===== config.mk =====
export PLATFORM = ihp-sg13g2
export DESIGN_NAME = hazard_scoreboard
export DESIGN_NICKNAME = d
export VERILOG_FILES = /design/src/rtl/hazard_scoreboard.sv
export SDC_FILE = /design/constraint.sdc
export NUM_CORES = 1
export LEC_CHECK = 0
export ABC_AREA = 1
export BUFFER_PORTS_ARGS = -buffer_cell sg13g2_buf_4
export CORE_UTILIZATION = 57
export DETAILED_ROUTE_END_ITERATION = 6
export PLACE_DENSITY = 0.77
export SYNTH_ARGS = -nofsm -noshare
export SYNTH_HDL_FRONTEND = slang
export SYNTH_SLANG_ARGS = --single-unit

===== constraint.sdc =====
create_clock -name clk -period 1.4 [get_ports clk]
set_input_delay 0.14 -clock clk [delete_from_list [all_inputs] [get_ports clk]]
set_output_delay 0.14 -clock clk [all_outputs]
set_load 0.02 [all_outputs]

===== src/rtl/hazard_scoreboard.sv =====
// D-stage stall unit: per-register Tnew countdown scoreboard plus MD-unit busy counter.
// Stall terms are combinational on D inputs; scoreboard updates appear one cycle after issue.
module hazard_scoreboard #(
  parameter int NREG     = 32,
  parameter int AW       = 5,
  parameter int TW       = 2,
  parameter int MULT_LAT = 5,
  parameter int DIV_LAT  = 10
) (
  input  logic          clk,
  input  logic          reset,
  input  logic          d_valid,
  input  logic [AW-1:0] d_rs,
  input  logic [AW-1:0] d_rt,
  input  logic [TW-1:0] d_tuse_rs,
  input  logic [TW-1:0] d_tuse_rt,
  input  logic [AW-1:0] d_wa,
  input  logic [TW-1:0] d_tnew,
  input  logic          d_md_start,
  input  logic          d_md_div,
  input  logic          d_md_use,
  input  logic          kill,
  output logic          stall,
  output logic          stall_rs,
  output logic          stall_rt,
  output logic          stall_md,
  output logic          md_busy,
  output logic          md_go
);

  localparam int MD_MAX = (MULT_LAT > DIV_LAT) ? MULT_LAT : DIV_LAT;
  localparam int MW     = $clog2(MD_MAX + 1);
  localparam logic [TW-1:0] TUSE_NONE = '1;

  logic [TW-1:0] cnt_q [1:NREG-1];
  logic [TW-1:0] cnt_d [1:NREG-1];
  logic [MW-1:0] md_cnt_q;
  logic [MW-1:0] md_cnt_d;
  logic [TW-1:0] cnt_rs;
  logic [TW-1:0] cnt_rt;
  logic          issue;

  // Register 0 has no entry, so any address outside 1..NREG-1 reads as zero.
  always_comb begin
    cnt_rs = '0;
    cnt_rt = '0;
    for (int r = 1; r < NREG; r++) begin
      if (d_rs == AW'(r)) cnt_rs = cnt_q[r];
      if (d_rt == AW'(r)) cnt_rt = cnt_q[r];
    end
  end

  always_comb begin
    stall_rs = d_valid && (d_tuse_rs != TUSE_NONE) && (d_rs != '0) && (cnt_rs > d_tuse_rs);
    stall_rt = d_valid && (d_tuse_rt != TUSE_NONE) && (d_rt != '0) && (cnt_rt > d_tuse_rt);
    stall_md = d_valid && d_md_use && (md_cnt_q != '0);
    stall    = stall_rs || stall_rt || stall_md;
    md_busy  = (md_cnt_q != '0);
    issue    = d_valid && !stall && !kill && !reset;
    md_go    = issue && d_md_start;
  end

  // A new writer overrides the decrement; kill wipes the table but not the MD counter.
  always_comb begin
    for (int r = 1; r < NREG; r++) begin
      cnt_d[r] = (cnt_q[r] != '0) ? cnt_q[r] - TW'(1) : '0;
      if (issue && (d_wa == AW'(r))) cnt_d[r] = d_tnew;
      if (kill) cnt_d[r] = '0;
    end
    md_cnt_d = (md_cnt_q != '0) ? md_cnt_q - MW'(1) : '0;
    if (md_go) md_cnt_d = d_md_div ? MW'(DIV_LAT) : MW'(MULT_LAT);
  end

  always_ff @(posedge clk) begin
    if (reset) begin
      for (int r = 1; r < NREG; r++) cnt_q[r] <= '0;
      md_cnt_q <= '0;
    end else begin
      for (int r = 1; r < NREG; r++) cnt_q[r] <= cnt_d[r];
      md_cnt_q <= md_cnt_d;
    end
  end

endmodule


==> impl_metrics.env, run 1 <==
export IMPL_status="complete, but fails checks"
export IMPL_violations="max-fanout violations, negative setup slack"
export IMPL_drt_pass1_iterations=5
export IMPL_grt_max_degree=17
export IMPL_drive_gt1_frac=0.323
export IMPL_synth_area_leaders="dfrbpq_1, nand2_1, nand3_1, nor2_1, nand4_1"
export IMPL_timing_setup_tns_ns=-16.06
export IMPL_avgSynthCellArea_sq_um=12.9
export IMPL_post_route_period_util=1.25
export IMPL_drv_fanout=1
export IMPL_synth_seq_area_share=0.327
export IMPL_grt_antenna_before_repair=0
export IMPL_n_tap_cell=0
export IMPL_yosys_top_cells_count="nand2_1, nand3_1, nor2_1"
export IMPL_gp_congestion=0.534
export IMPL_h_tree_depth=4
export IMPL_cpPeakStageDelay_ns=0.20
export IMPL_worst_path_max_delay_cell="dfrbpq_2"
export IMPL_yosysUniqueCellTypes=29
export IMPL_rsz0062_at_grt="true"
export IMPL_overflow=0
export IMPL_worstPathMaxFanout=3
export IMPL_path_common_cell="nand2_2"
export IMPL_worstPathRequired_ns=1.26
export IMPL_synthFlopType="dfrbpq_1"
export IMPL_clk_latency_ns=0.34
export IMPL_yosysMostFrequentCell="nand2_1"
export IMPL_chipHeight_microns=167
export IMPL_p_per_area_nw_per_um2=358
export IMPL_synth_top_cell_area_share=0.327
export IMPL_cts_sinks=66
export IMPL_syn_to_final_growth_pct=29.4
export IMPL_portBuffers=33
export IMPL_skew_ns=0.00804
export IMPL_vias=6410
export IMPL_dp_hpwl_mm=20.1
export IMPL_setup_viol=70
export IMPL_relSlewSlack=0.838
export IMPL_root_buffer="buf_4"
export IMPL_clockBufferDepth=2
export IMPL_postPlaceCellArea_sq_um=11500
export IMPL_worst_slack_ns=-0.353
export IMPL_track_usage=0.126
export IMPL_wire_per_inst_microns=25.6
export IMPL_hold_viol=0
export IMPL_grt_pass1_wl_mm=40.1
export IMPL_final_area_sq_um=12800
export IMPL_fin_crit_ns=1.75
export IMPL_tritoncts="built"
export IMPL_tightest_slew_ns=0.405
export IMPL_regArea_sq_um=3300
export IMPL_start_util=0.586
export IMPL_ys_seq_elements=66
export IMPL_antenna_left=0
export IMPL_fp_dieW_microns=167
export IMPL_dieArea_sq_um=27800
export IMPL_worstSetupEndpointType="output port"
export IMPL_synth_top_area_cell="dfrbpq_1"
export IMPL_leakage_nw=351
export IMPL_clk_pin_slew_worst_paths_ns=0.03
export IMPL_fmax_ghz=0.570
export IMPL_multi_input_area_sq_um=5810
export IMPL_drcViolationCount=0
export IMPL_n_fill_cell=760
export IMPL_ys_warn_count=2
export IMPL_via_per_inst=6.26
export IMPL_ioPinCount=34
export IMPL_rows=34
export IMPL_drv_cap=0
export IMPL_critPathKind="flop to output port"
export IMPL_synthCells=765
export IMPL_grt_pass1_vias=5913
export IMPL_dr_first_iter_drc_count=649
export IMPL_min_path_type="input port to flop"
export IMPL_crit_chain="buf_1 > nand3_1 > nand2_1 > nor2_2 > nand2_2 > nor2_2 > nand2_2 > nand2b_1 > nand2_2 > nand2_2 > buf_8 > inv_4 > nor3_2 > buf_2 > nand2_2 > inv_4 > buf_8"
export IMPL_diodes=0
export IMPL_worst_ep_arrival_time_ns=1.61
export IMPL_fin_nets=1040
export IMPL_core_sq_um=16900
export IMPL_start_kind="flop"
export IMPL_peakVddDrop_uv=5230
export IMPL_syn_area_sq_um=9900
export IMPL_wl_mm=26.2
export IMPL_cts_buffers=17
export IMPL_slew_violations=0
## repair_timing
item | 4_1_cts | 5_1_grt
cloned | 0 | 0
hold buffers | 2 | 2
setup endpoints to repair | 70 | 70
endpoints found under the hold margin | 2 | 2
setup buffers | 24 | 13
resized for setup | 102 | 36
pin swaps | 39 | 45
## final timing paths
path / startpoint / end / slack (ns) / depth (start not counted)
worst min register to register: md_cnt_q[3]$_SDFF_PP0_ / md_cnt_q[3]$_SDFF_PP0_ / 0.32 / 2
worst max-delay path: cnt_q[0][44]$_SDFF_PP0_ / md_go / -0.35 / 17
worst max register to register: cnt_q[0][44]$_SDFF_PP0_ / cnt_q[0][39]$_SDFF_PP0_ / -0.33 / 18
worst min-delay path: d_tnew[0] / cnt_q[0][4]$_SDFF_PP0_ / 0.02 / 3
## flip-flops by register name, indices dropped and copies added (netlist names)
register  cells
cnt_q        62
md_cnt_q      4
## per-layer routing
| layer | part of all wire | wire length, microns | vias up | GRT usage |
|---|---|---|---|---|
| Metal5 | 0.0018 | 47 | - | 0 |
| Metal4 | 0.11 | 2770 | 8 | 0.00900 |
| Metal3 | 0.41 | 10700 | 458 | 0.179 |
| Metal2 | 0.48 | 12700 | 2880 | 0.338 |
| Metal1 | - | - | 3064 | - |
## per-stage QoR
step	total power [W]	worst slack (ns)	hold WS, ns	cells	utilization
floorplan	0.00291	-0.205	0.193	830	-
global placement	0.00304	-0.356	0.284	974	0.678
detailed placement	0.00305	-0.439	0.281	974	0.678
CTS	0.00458	-0.327	0.00103	1018	0.743
global route	0.00474	-0.479	0.00534	1024	0.758
finish	0.00458	-0.353	0.0247	1024	0.758
## cell type report
class	count	share of cell area
clock buffer	17	0.0306
clock inverter	14	0.00595
inverter	55	0.0290
multi-input combinational	606	0.454
sequential	66	0.258
tie	66	0.0374
timing repair buffer	200	0.186
## worst max-delay path: cells and delay by family, from the launching register on
kind | cells | cell delay [ns]
DFF | 1 | 0.20
buffers and inverters | 6 | 0.37
and+or+nand+nor | 11 | 0.70
## placed cells by master (no fill, tap or decap), drive strengths merged
cell type	netlist	final
buf	37	213
nand2	181	181
nor2	137	137
nand3	93	93
inv	55	69
tiehi	1	66
dfrbpq	66	66
nand4	54	54
a21oi	33	33
a22oi	30	30
nor3	27	27
nor2b	25	25
nand2b	15	15
o21ai	6	6
dlygate4sd3	0	4
and2	2	2
a221oi	2	2
xnor2	1	1
## power by group
| group | switching [W] | total, W | internal [W] |
|---|---|---|---|
| Combinational | 0.000315 | 0.000526 | 0.000211 |
| Clock | 0.000587 | 0.00148 | 0.000892 |
| Sequential | 0.00000580 | 0.00258 | 0.00257 |
## cell families (layout without fill, tap and decap cells)
group | count (synthesis) | count (layout) | synth area share
and+or+nand+nor | 534 | 534 | 0.484
buffers and inverters | 92 | 286 | 0.116
AOI/OAI and AO/OA | 71 | 71 | 0.0715
DFF | 66 | 66 | 0.327
other | 1 | 66 | 0.000733
xor gates and xnor gates | 1 | 1 | 0.00147
(Power assumes the default switching activity.)
==> run 2, diff against run 1 <==
Settings changed: CELL_PAD_IN_SITES_DETAIL_PLACEMENT set to 1, CELL_PAD_IN_SITES_GLOBAL_PLACEMENT set to 2, CORE_UTILIZATION 57 to 36, SETUP_SLACK_MARGIN set to 0.5, SLEW_MARGIN set to 20.
==> run 2 against run 1 <==
- the run still ends with max-fanout violations, negative setup slack unresolved
- via count down 4.4%
- critical endpoint is now md_cnt_q[2]$_SDFF_PP0_
- largest cell class unchanged
- clock power up 68%
- highest routed layer unchanged
- combinational power up 13%
==> impl_metrics.env, run 2 (synthesis results as in run 1) <==
export IMPL_crit_start="cnt_q[0][57]$_SDFF_PP0_"
export IMPL_tightest_slew_ns=0.422
export IMPL_wire_per_inst_microns=29.4
export IMPL_path_common_cell="buf_2"
export IMPL_worstPathMaxFanout=3
export IMPL_dp_hpwl_mm=24.6
export IMPL_worst_path_max_delay_cell="dfrbpq_2"
export IMPL_h_tree_depth=4
export IMPL_clk_pin_slew_worst_paths_ns=0.03
export IMPL_cpPeakStageDelay_ns=0.20
export IMPL_p_per_area_nw_per_um2=425
export IMPL_portBuffers=33
export IMPL_drive_gt1_frac=0.362
export IMPL_antenna_left=0
export IMPL_violations="max-fanout violations, negative setup slack"
export IMPL_reg_top3="cnt_q (62), md_cnt_q (4)"
export IMPL_final_cell_mix="buf_1, nand2_2, nand3_1"
export IMPL_worstPathRequired_ns=1.58
export IMPL_reg2regPathDepth=21
export IMPL_vias=6131
export IMPL_dr_first_iter_drc_count=372
export IMPL_n_fill_cell=1979
export IMPL_setup_viol=70
export IMPL_hold_end="cnt_q[0][48]$_SDFF_PP0_"
export IMPL_grt_pass1_vias=6342
export IMPL_clk_latency_ns=0.30
export IMPL_skew_ns=0.0116
export IMPL_rr_endpoint="md_cnt_q[2]$_SDFF_PP0_"
export IMPL_worst_slack_ns=-0.430
export IMPL_critPathKind="flop to flop"
export IMPL_final_area_sq_um=13400
export IMPL_postPlaceCellArea_sq_um=11600
export IMPL_post_route_period_util=1.31
export IMPL_drt_pass1_iterations=4
export IMPL_chipHeight_microns=201
export IMPL_min_path_type="input port to flop"
export IMPL_rr_startpoint="cnt_q[0][57]$_SDFF_PP0_"
export IMPL_overflow=0
export IMPL_clockBufferDepth=2
export IMPL_fin_nets=1055
export IMPL_gp_congestion=0.477
export IMPL_crit_chain="nand4_1 > nand2_1 > nor2b_2 > nand2_2 > nor2_2 > nand2_2 > nor2_2 > nor2b_1 > nand2_2 > buf_8 > inv_4 > nor3_2 > buf_2 > nand2_2 > buf_2 > buf_2 > buf_1 > buf_1 > buf_2 > buf_2 > a21oi_2"
export IMPL_n_tap_cell=0
export IMPL_fmax_ghz=0.546
export IMPL_grt_max_degree=17
export IMPL_status="complete, but fails checks"
export IMPL_hold_viol=0
export IMPL_tritoncts="built"
export IMPL_post_place_ws_ns=-0.484
export IMPL_final_common_cell="buf_1"
export IMPL_cts_sinks=66
export IMPL_hold_start="d_tnew[0]"
export IMPL_rsz0062_at_grt="true"
export IMPL_reg2reg_slack_ns=-0.43
export IMPL_drcViolationCount=0
export IMPL_via_per_inst=5.90
export IMPL_grt_pass1_wl_mm=45.7
export IMPL_grt_antenna_before_repair=0
export IMPL_worstSetupEndpointType="flop"
export IMPL_drv_cap=0
export IMPL_rows=43
export IMPL_hold_depth=3
export IMPL_peakVddDrop_uv=8590
export IMPL_root_buffer="buf_8"
export IMPL_crit_family="simple AND/OR/NAND/NOR gates"
export IMPL_fin_crit_ns=1.83
export IMPL_cp_num_buf_inv=9
export IMPL_slew_violations=0
export IMPL_largest_reg_flops=62
export IMPL_fp_dieW_microns=201
export IMPL_drv_fanout=1
export IMPL_dieArea_sq_um=40300
export IMPL_track_usage=0.103
export IMPL_diodes=0
export IMPL_core_sq_um=26800
export IMPL_wl_mm=30.5
export IMPL_leakage_nw=821
export IMPL_start_util=0.369
export IMPL_relSlewSlack=0.832
export IMPL_timing_setup_tns_ns=-19.83
export IMPL_regMostFlops="cnt_q"
export IMPL_start_kind="flop"
export IMPL_worst_ep_arrival_time_ns=2.01
export IMPL_ioPinCount=34
export IMPL_cts_buffers=17
export IMPL_syn_to_final_growth_pct=34.9
==> run 2: cell types whose count changed in the layout (fill, tap and decap cells not counted), moves of 6 or more <==
cell / change
nor2_2: +6
nand2_1: -21
buf_8: -10
buf_1: +7
buf_2: +11
nor2_1: -6
nand2_2: +21
buf_16: +14
==> run 2: area by class of cell <==
| type | count | area, sq um | area share |
|---|---|---|---|
| clock buffers | 17 | 749 | 0.0561 |
| clock inverters | 14 | 76.2 | 0.00570 |
| inverters | 55 | 381 | 0.0285 |
| multi-input cells | 606 | 5900 | 0.442 |
| flip-flops and latches | 66 | 3310 | 0.248 |
| tie cells | 66 | 479 | 0.0359 |
| repair buffers | 215 | 2460 | 0.184 |
==> run 2: power breakdown <==
group	internal (W)	switching [W]	total (W)
Combinational	0.000256	0.000339	0.000595
Sequential	0.00258	0.00000631	0.00258
Clock	0.00174	0.000754	0.00249
==> run 2: timing repair <==
action | 4_1_cts | 5_1_grt
setup endpoints to repair | 72 | 72
cloned | 0 | 0
setup buffers | 18 | 3
gates resized for setup | 106 | 67
pin swaps | 44 | 29
hold buffers | 1 | 1
hold endpoints to repair | 2 | 1
==> run 2: worst max path at each step <==
stage | end | slack (ns) | cells after the start
6_report | md_cnt_q[2]$_SDFF_PP0_ | -0.43 | 21
5_1_grt | md_cnt_q[3]$_SDFF_PP0_ | -0.50 | 20
4_1_cts | md_go | -0.32 | 15
3_5_place_dp | cnt_q[0][51]$_SDFF_PP0_ | -0.48 | 20
3_3_place_gp | cnt_q[0][50]$_SDFF_PP0_ | -0.43 | 20
2_1_floorplan | cnt_q[0][40]$_SDFF_PP0_ | -0.21 | 19
==> run 2: per-stage QoR <==
step / cells / total power [W] / utilization / hold WS (ns)
after floorplan: 830 / 0.00291 / - / 0.193
after global placement: 985 / 0.00307 / 0.431 / 0.279
after detailed placement: 985 / 0.00308 / 0.431 / 0.282
after CTS: 1035 / 0.00564 / 0.486 / 0.00117
after global routing: 1039 / 0.00585 / 0.498 / 0.0251
final: 1039 / 0.00567 / 0.498 / 0.0588
==> run 2: layer usage <==
metal,share of wire,up-vias,routed length [microns],GRT usage
Metal5,0.0012,-,36,0
Metal4,0.033,2,1010,0.000774
Metal1,-,3092,-,-
Metal3,0.43,170,13100,0.161
Metal2,0.54,2867,16400,0.259
==> run 2: tightest hold or removal path, delay by kind of cell <==
| family | cells | cell delay [ns] |
|---|---|---|
| buffers and inverters | 1 | 0.08 |
| AND/OR/NAND/NOR | 2 | 0.10 |
==> run 3, diff against run 2 <==
Settings changed: ABC_AREA 1 to not set, CORE_UTILIZATION 36 to 37, PLACE_DENSITY 0.77 to 0.76.
==> run 3 against run 2 <==
- the flow still finishes with violations (max-fanout violations, negative setup slack)
- area after synthesis shrank 5.2%
- via count fell by 0.33%
- critical path depth fell by 4
- worst hold slack got worse by 0.024 ns
- worst setup slack got worse by 0.40 ns
- sequential share of layout area decreased by 0.20 points
- die area is 6.4% lower
- non-clock buffer count rose by 93
- highest routed layer unchanged
==> impl_metrics.env, run 3 <==
export IMPL_status="complete, but fails checks"
export IMPL_violations="max-fanout violations, negative setup slack"
export IMPL_n_fill_cell=1755
export IMPL_synth_top_area_cell="dfrbpq_1"
export IMPL_root_buffer="buf_8"
export IMPL_rows=41
export IMPL_ys_seq_elements=66
export IMPL_worst_ep_arrival_time_ns=2.40
export IMPL_grt_pass1_wl_mm=46.5
export IMPL_critPathKind="flop to flop"
export IMPL_diodes=0
export IMPL_synth_seq_area_share=0.344
export IMPL_worstPathMaxFanout=3
export IMPL_utilization=0.537
export IMPL_post_route_period_util=1.60
export IMPL_wl_mm=31.4
export IMPL_drt_pass1_iterations=5
export IMPL_fin_crit_ns=2.23
export IMPL_worstPathRequired_ns=1.57
export IMPL_dr_first_iter_drc_count=495
export IMPL_wire_per_inst_microns=31.9
export IMPL_fin_nets=1000
export IMPL_synthCells=636
export IMPL_syn_to_final_growth_pct=40.9
export IMPL_start_kind="flop"
export IMPL_grt_max_degree=17
export IMPL_tritoncts="built"
export IMPL_clk_pin_slew_worst_paths_ns=0.03
export IMPL_setup_viol=70
export IMPL_yosysUniqueCellTypes=36
export IMPL_tightest_slew_ns=0.299
export IMPL_cts_sinks=66
export IMPL_p_per_area_nw_per_um2=446
export IMPL_largest_reg_flops=62
export IMPL_synthFlopType="dfrbpq_1"
export IMPL_yosysMostFrequentCell="dfrbpq_1"
export IMPL_final_common_cell="buf_1"
export IMPL_yosys_top_cells_count="dfrbpq_1, mux2_1, nand3_1"
export IMPL_synth_area_leaders="dfrbpq_1, mux2_1, nand3_1, o21ai_1, and3_1"
export IMPL_reg_top3="cnt_q (62), md_cnt_q (4)"
export IMPL_post_place_ws_ns=-0.824
export IMPL_via_per_inst=6.21
export IMPL_worstSetupEndpointType="flop"
export IMPL_synth_top_cell_area_share=0.344
export IMPL_track_usage=0.113
export IMPL_n_tap_cell=0
export IMPL_portBuffers=33
export IMPL_relSlewSlack=0.881
export IMPL_leakage_nw=694
export IMPL_fmax_ghz=0.448
export IMPL_hold_worst_slack_ns=0.0353
export IMPL_hold_depth=3
export IMPL_syn_area_sq_um=9390
export IMPL_cts_buffers=17
export IMPL_drv_fanout=1
export IMPL_peakVddDrop_uv=9050
export IMPL_drcViolationCount=0
export IMPL_avgSynthCellArea_sq_um=14.8
export IMPL_regMostFlops="cnt_q"
export IMPL_core_sq_um=24600
export IMPL_start_util=0.381
export IMPL_dieArea_sq_um=37700
export IMPL_drive_gt1_frac=0.165
export IMPL_clk_latency_ns=0.31
export IMPL_h_tree_depth=4
export IMPL_hold_viol=0
export IMPL_grt_pass1_vias=6343
export IMPL_final_cell_mix="buf_1, tiehi, mux2_1"
export IMPL_slew_violations=0
export IMPL_timing_setup_tns_ns=-51.53
export IMPL_ys_warn_count=2
export IMPL_vias=6111
export IMPL_rsz0062_at_grt="true"
export IMPL_fp_dieW_microns=194
export IMPL_ioPinCount=34
export IMPL_clockBufferDepth=2
export IMPL_chipHeight_microns=194
export IMPL_grt_antenna_before_repair=0
export IMPL_skew_ns=0.0112
export IMPL_overflow=0
export IMPL_antenna_left=0
export IMPL_drv_cap=0
export IMPL_min_path_type="input port to flop"
export IMPL_worst_slack_ns=-0.833
export IMPL_gp_congestion=0.589
export IMPL_dp_hpwl_mm=25.1
export IMPL_reg2regPathDepth=17
==> run 3: layout make-up <==
class	instances	area [sq um]	area share
Clock buffer	17	749	0.0566
Clock inverter	14	76.2	0.00576
Inverter	41	258	0.0195
Multi-Input combinational cell	472	5270	0.398
Sequential cell	66	3250	0.246
Tie cell	66	479	0.0362
Timing Repair Buffer	308	3150	0.238
==> run 3: routing by layer <==
metal	vias up	GRT usage	wire [microns]
Metal3	273	0.183	14000
Metal4	4	0.00780	1850
Metal2	2884	0.273	15500
Metal5	-	0	22
Metal1	2950	-	-
==> run 3: cells by family (layout without fill, tap and decap cells) <==
kind of cell | Yosys count | in the layout | share of synthesized area
xor gates and xnor gates | 1 | 1 | 0.00155
muxes | 61 | 61 | 0.118
AOI/OAI and AO/OA | 110 | 110 | 0.116
and+or+nand+nor | 300 | 300 | 0.316
DFF | 66 | 66 | 0.344
other | 1 | 66 | 0.000773
buffers and inverters | 97 | 380 | 0.103
==> run 3: worst max-delay path, cell delays in order (launching register included) <==
cell and delay [ns]:
dfrbpq_2 0.21, and2_1 0.08, o21ai_1 0.14, a21o_1 0.15, nand4_1 0.15, buf_1 0.12
o21ai_1 0.10, a22oi_1 0.12, buf_1 0.09, buf_1 0.06, buf_1 0.06, buf_2 0.07
nor3_2 0.13, buf_1 0.11, nand4_1 0.16, buf_1 0.13, o21ai_1 0.12, a21oi_1 0.09
==> run 3: worst paths after layout <==
| path | startpoint | endpoint | slack [ns] |
|---|---|---|---|
| max | cnt_q[0][55]$_SDFF_PP0_ | cnt_q[0][38]$_SDFF_PP0_ | -0.83 |
| min | d_tnew[0] | cnt_q[0][62]$_SDFF_PP0_ | 0.04 |
| max reg2reg | cnt_q[0][55]$_SDFF_PP0_ | cnt_q[0][38]$_SDFF_PP0_ | -0.83 |
| min reg2reg | cnt_q[0][24]$_SDFF_PP0_ | cnt_q[0][24]$_SDFF_PP0_ | 0.35 |
==> run 3: power by group <==
part | internal (W) | total, W | switching, W
clock | 0.00174 | 0.00249 | 0.000747
combinational | 0.000414 | 0.000818 | 0.000404
sequential | 0.00258 | 0.00259 | 0.00000729
total | 0.00474 | 0.00589 | 0.00116
==> run 3: metrics by stage <==
step	total power, W	instances	instance area (sq um)
after floorplan	0.00296	701	9960
after global placement	0.00319	920	11700
after CTS	0.00587	980	13100
final	0.00589	984	13200
after detailed placement	0.00321	920	11700
after global routing	0.00606	984	13200
==> run 3: repair_timing <==
| action | 4_1_cts | 5_1_grt |
|---|---|---|
| gates cloned | 0 | 0 |
| resized for setup | 49 | 19 |
| setup endpoints to repair | 72 | 72 |
| hold buffers | 0 | 0 |
| setup buffers | 29 | 4 |
| pin swaps | 60 | 22 |
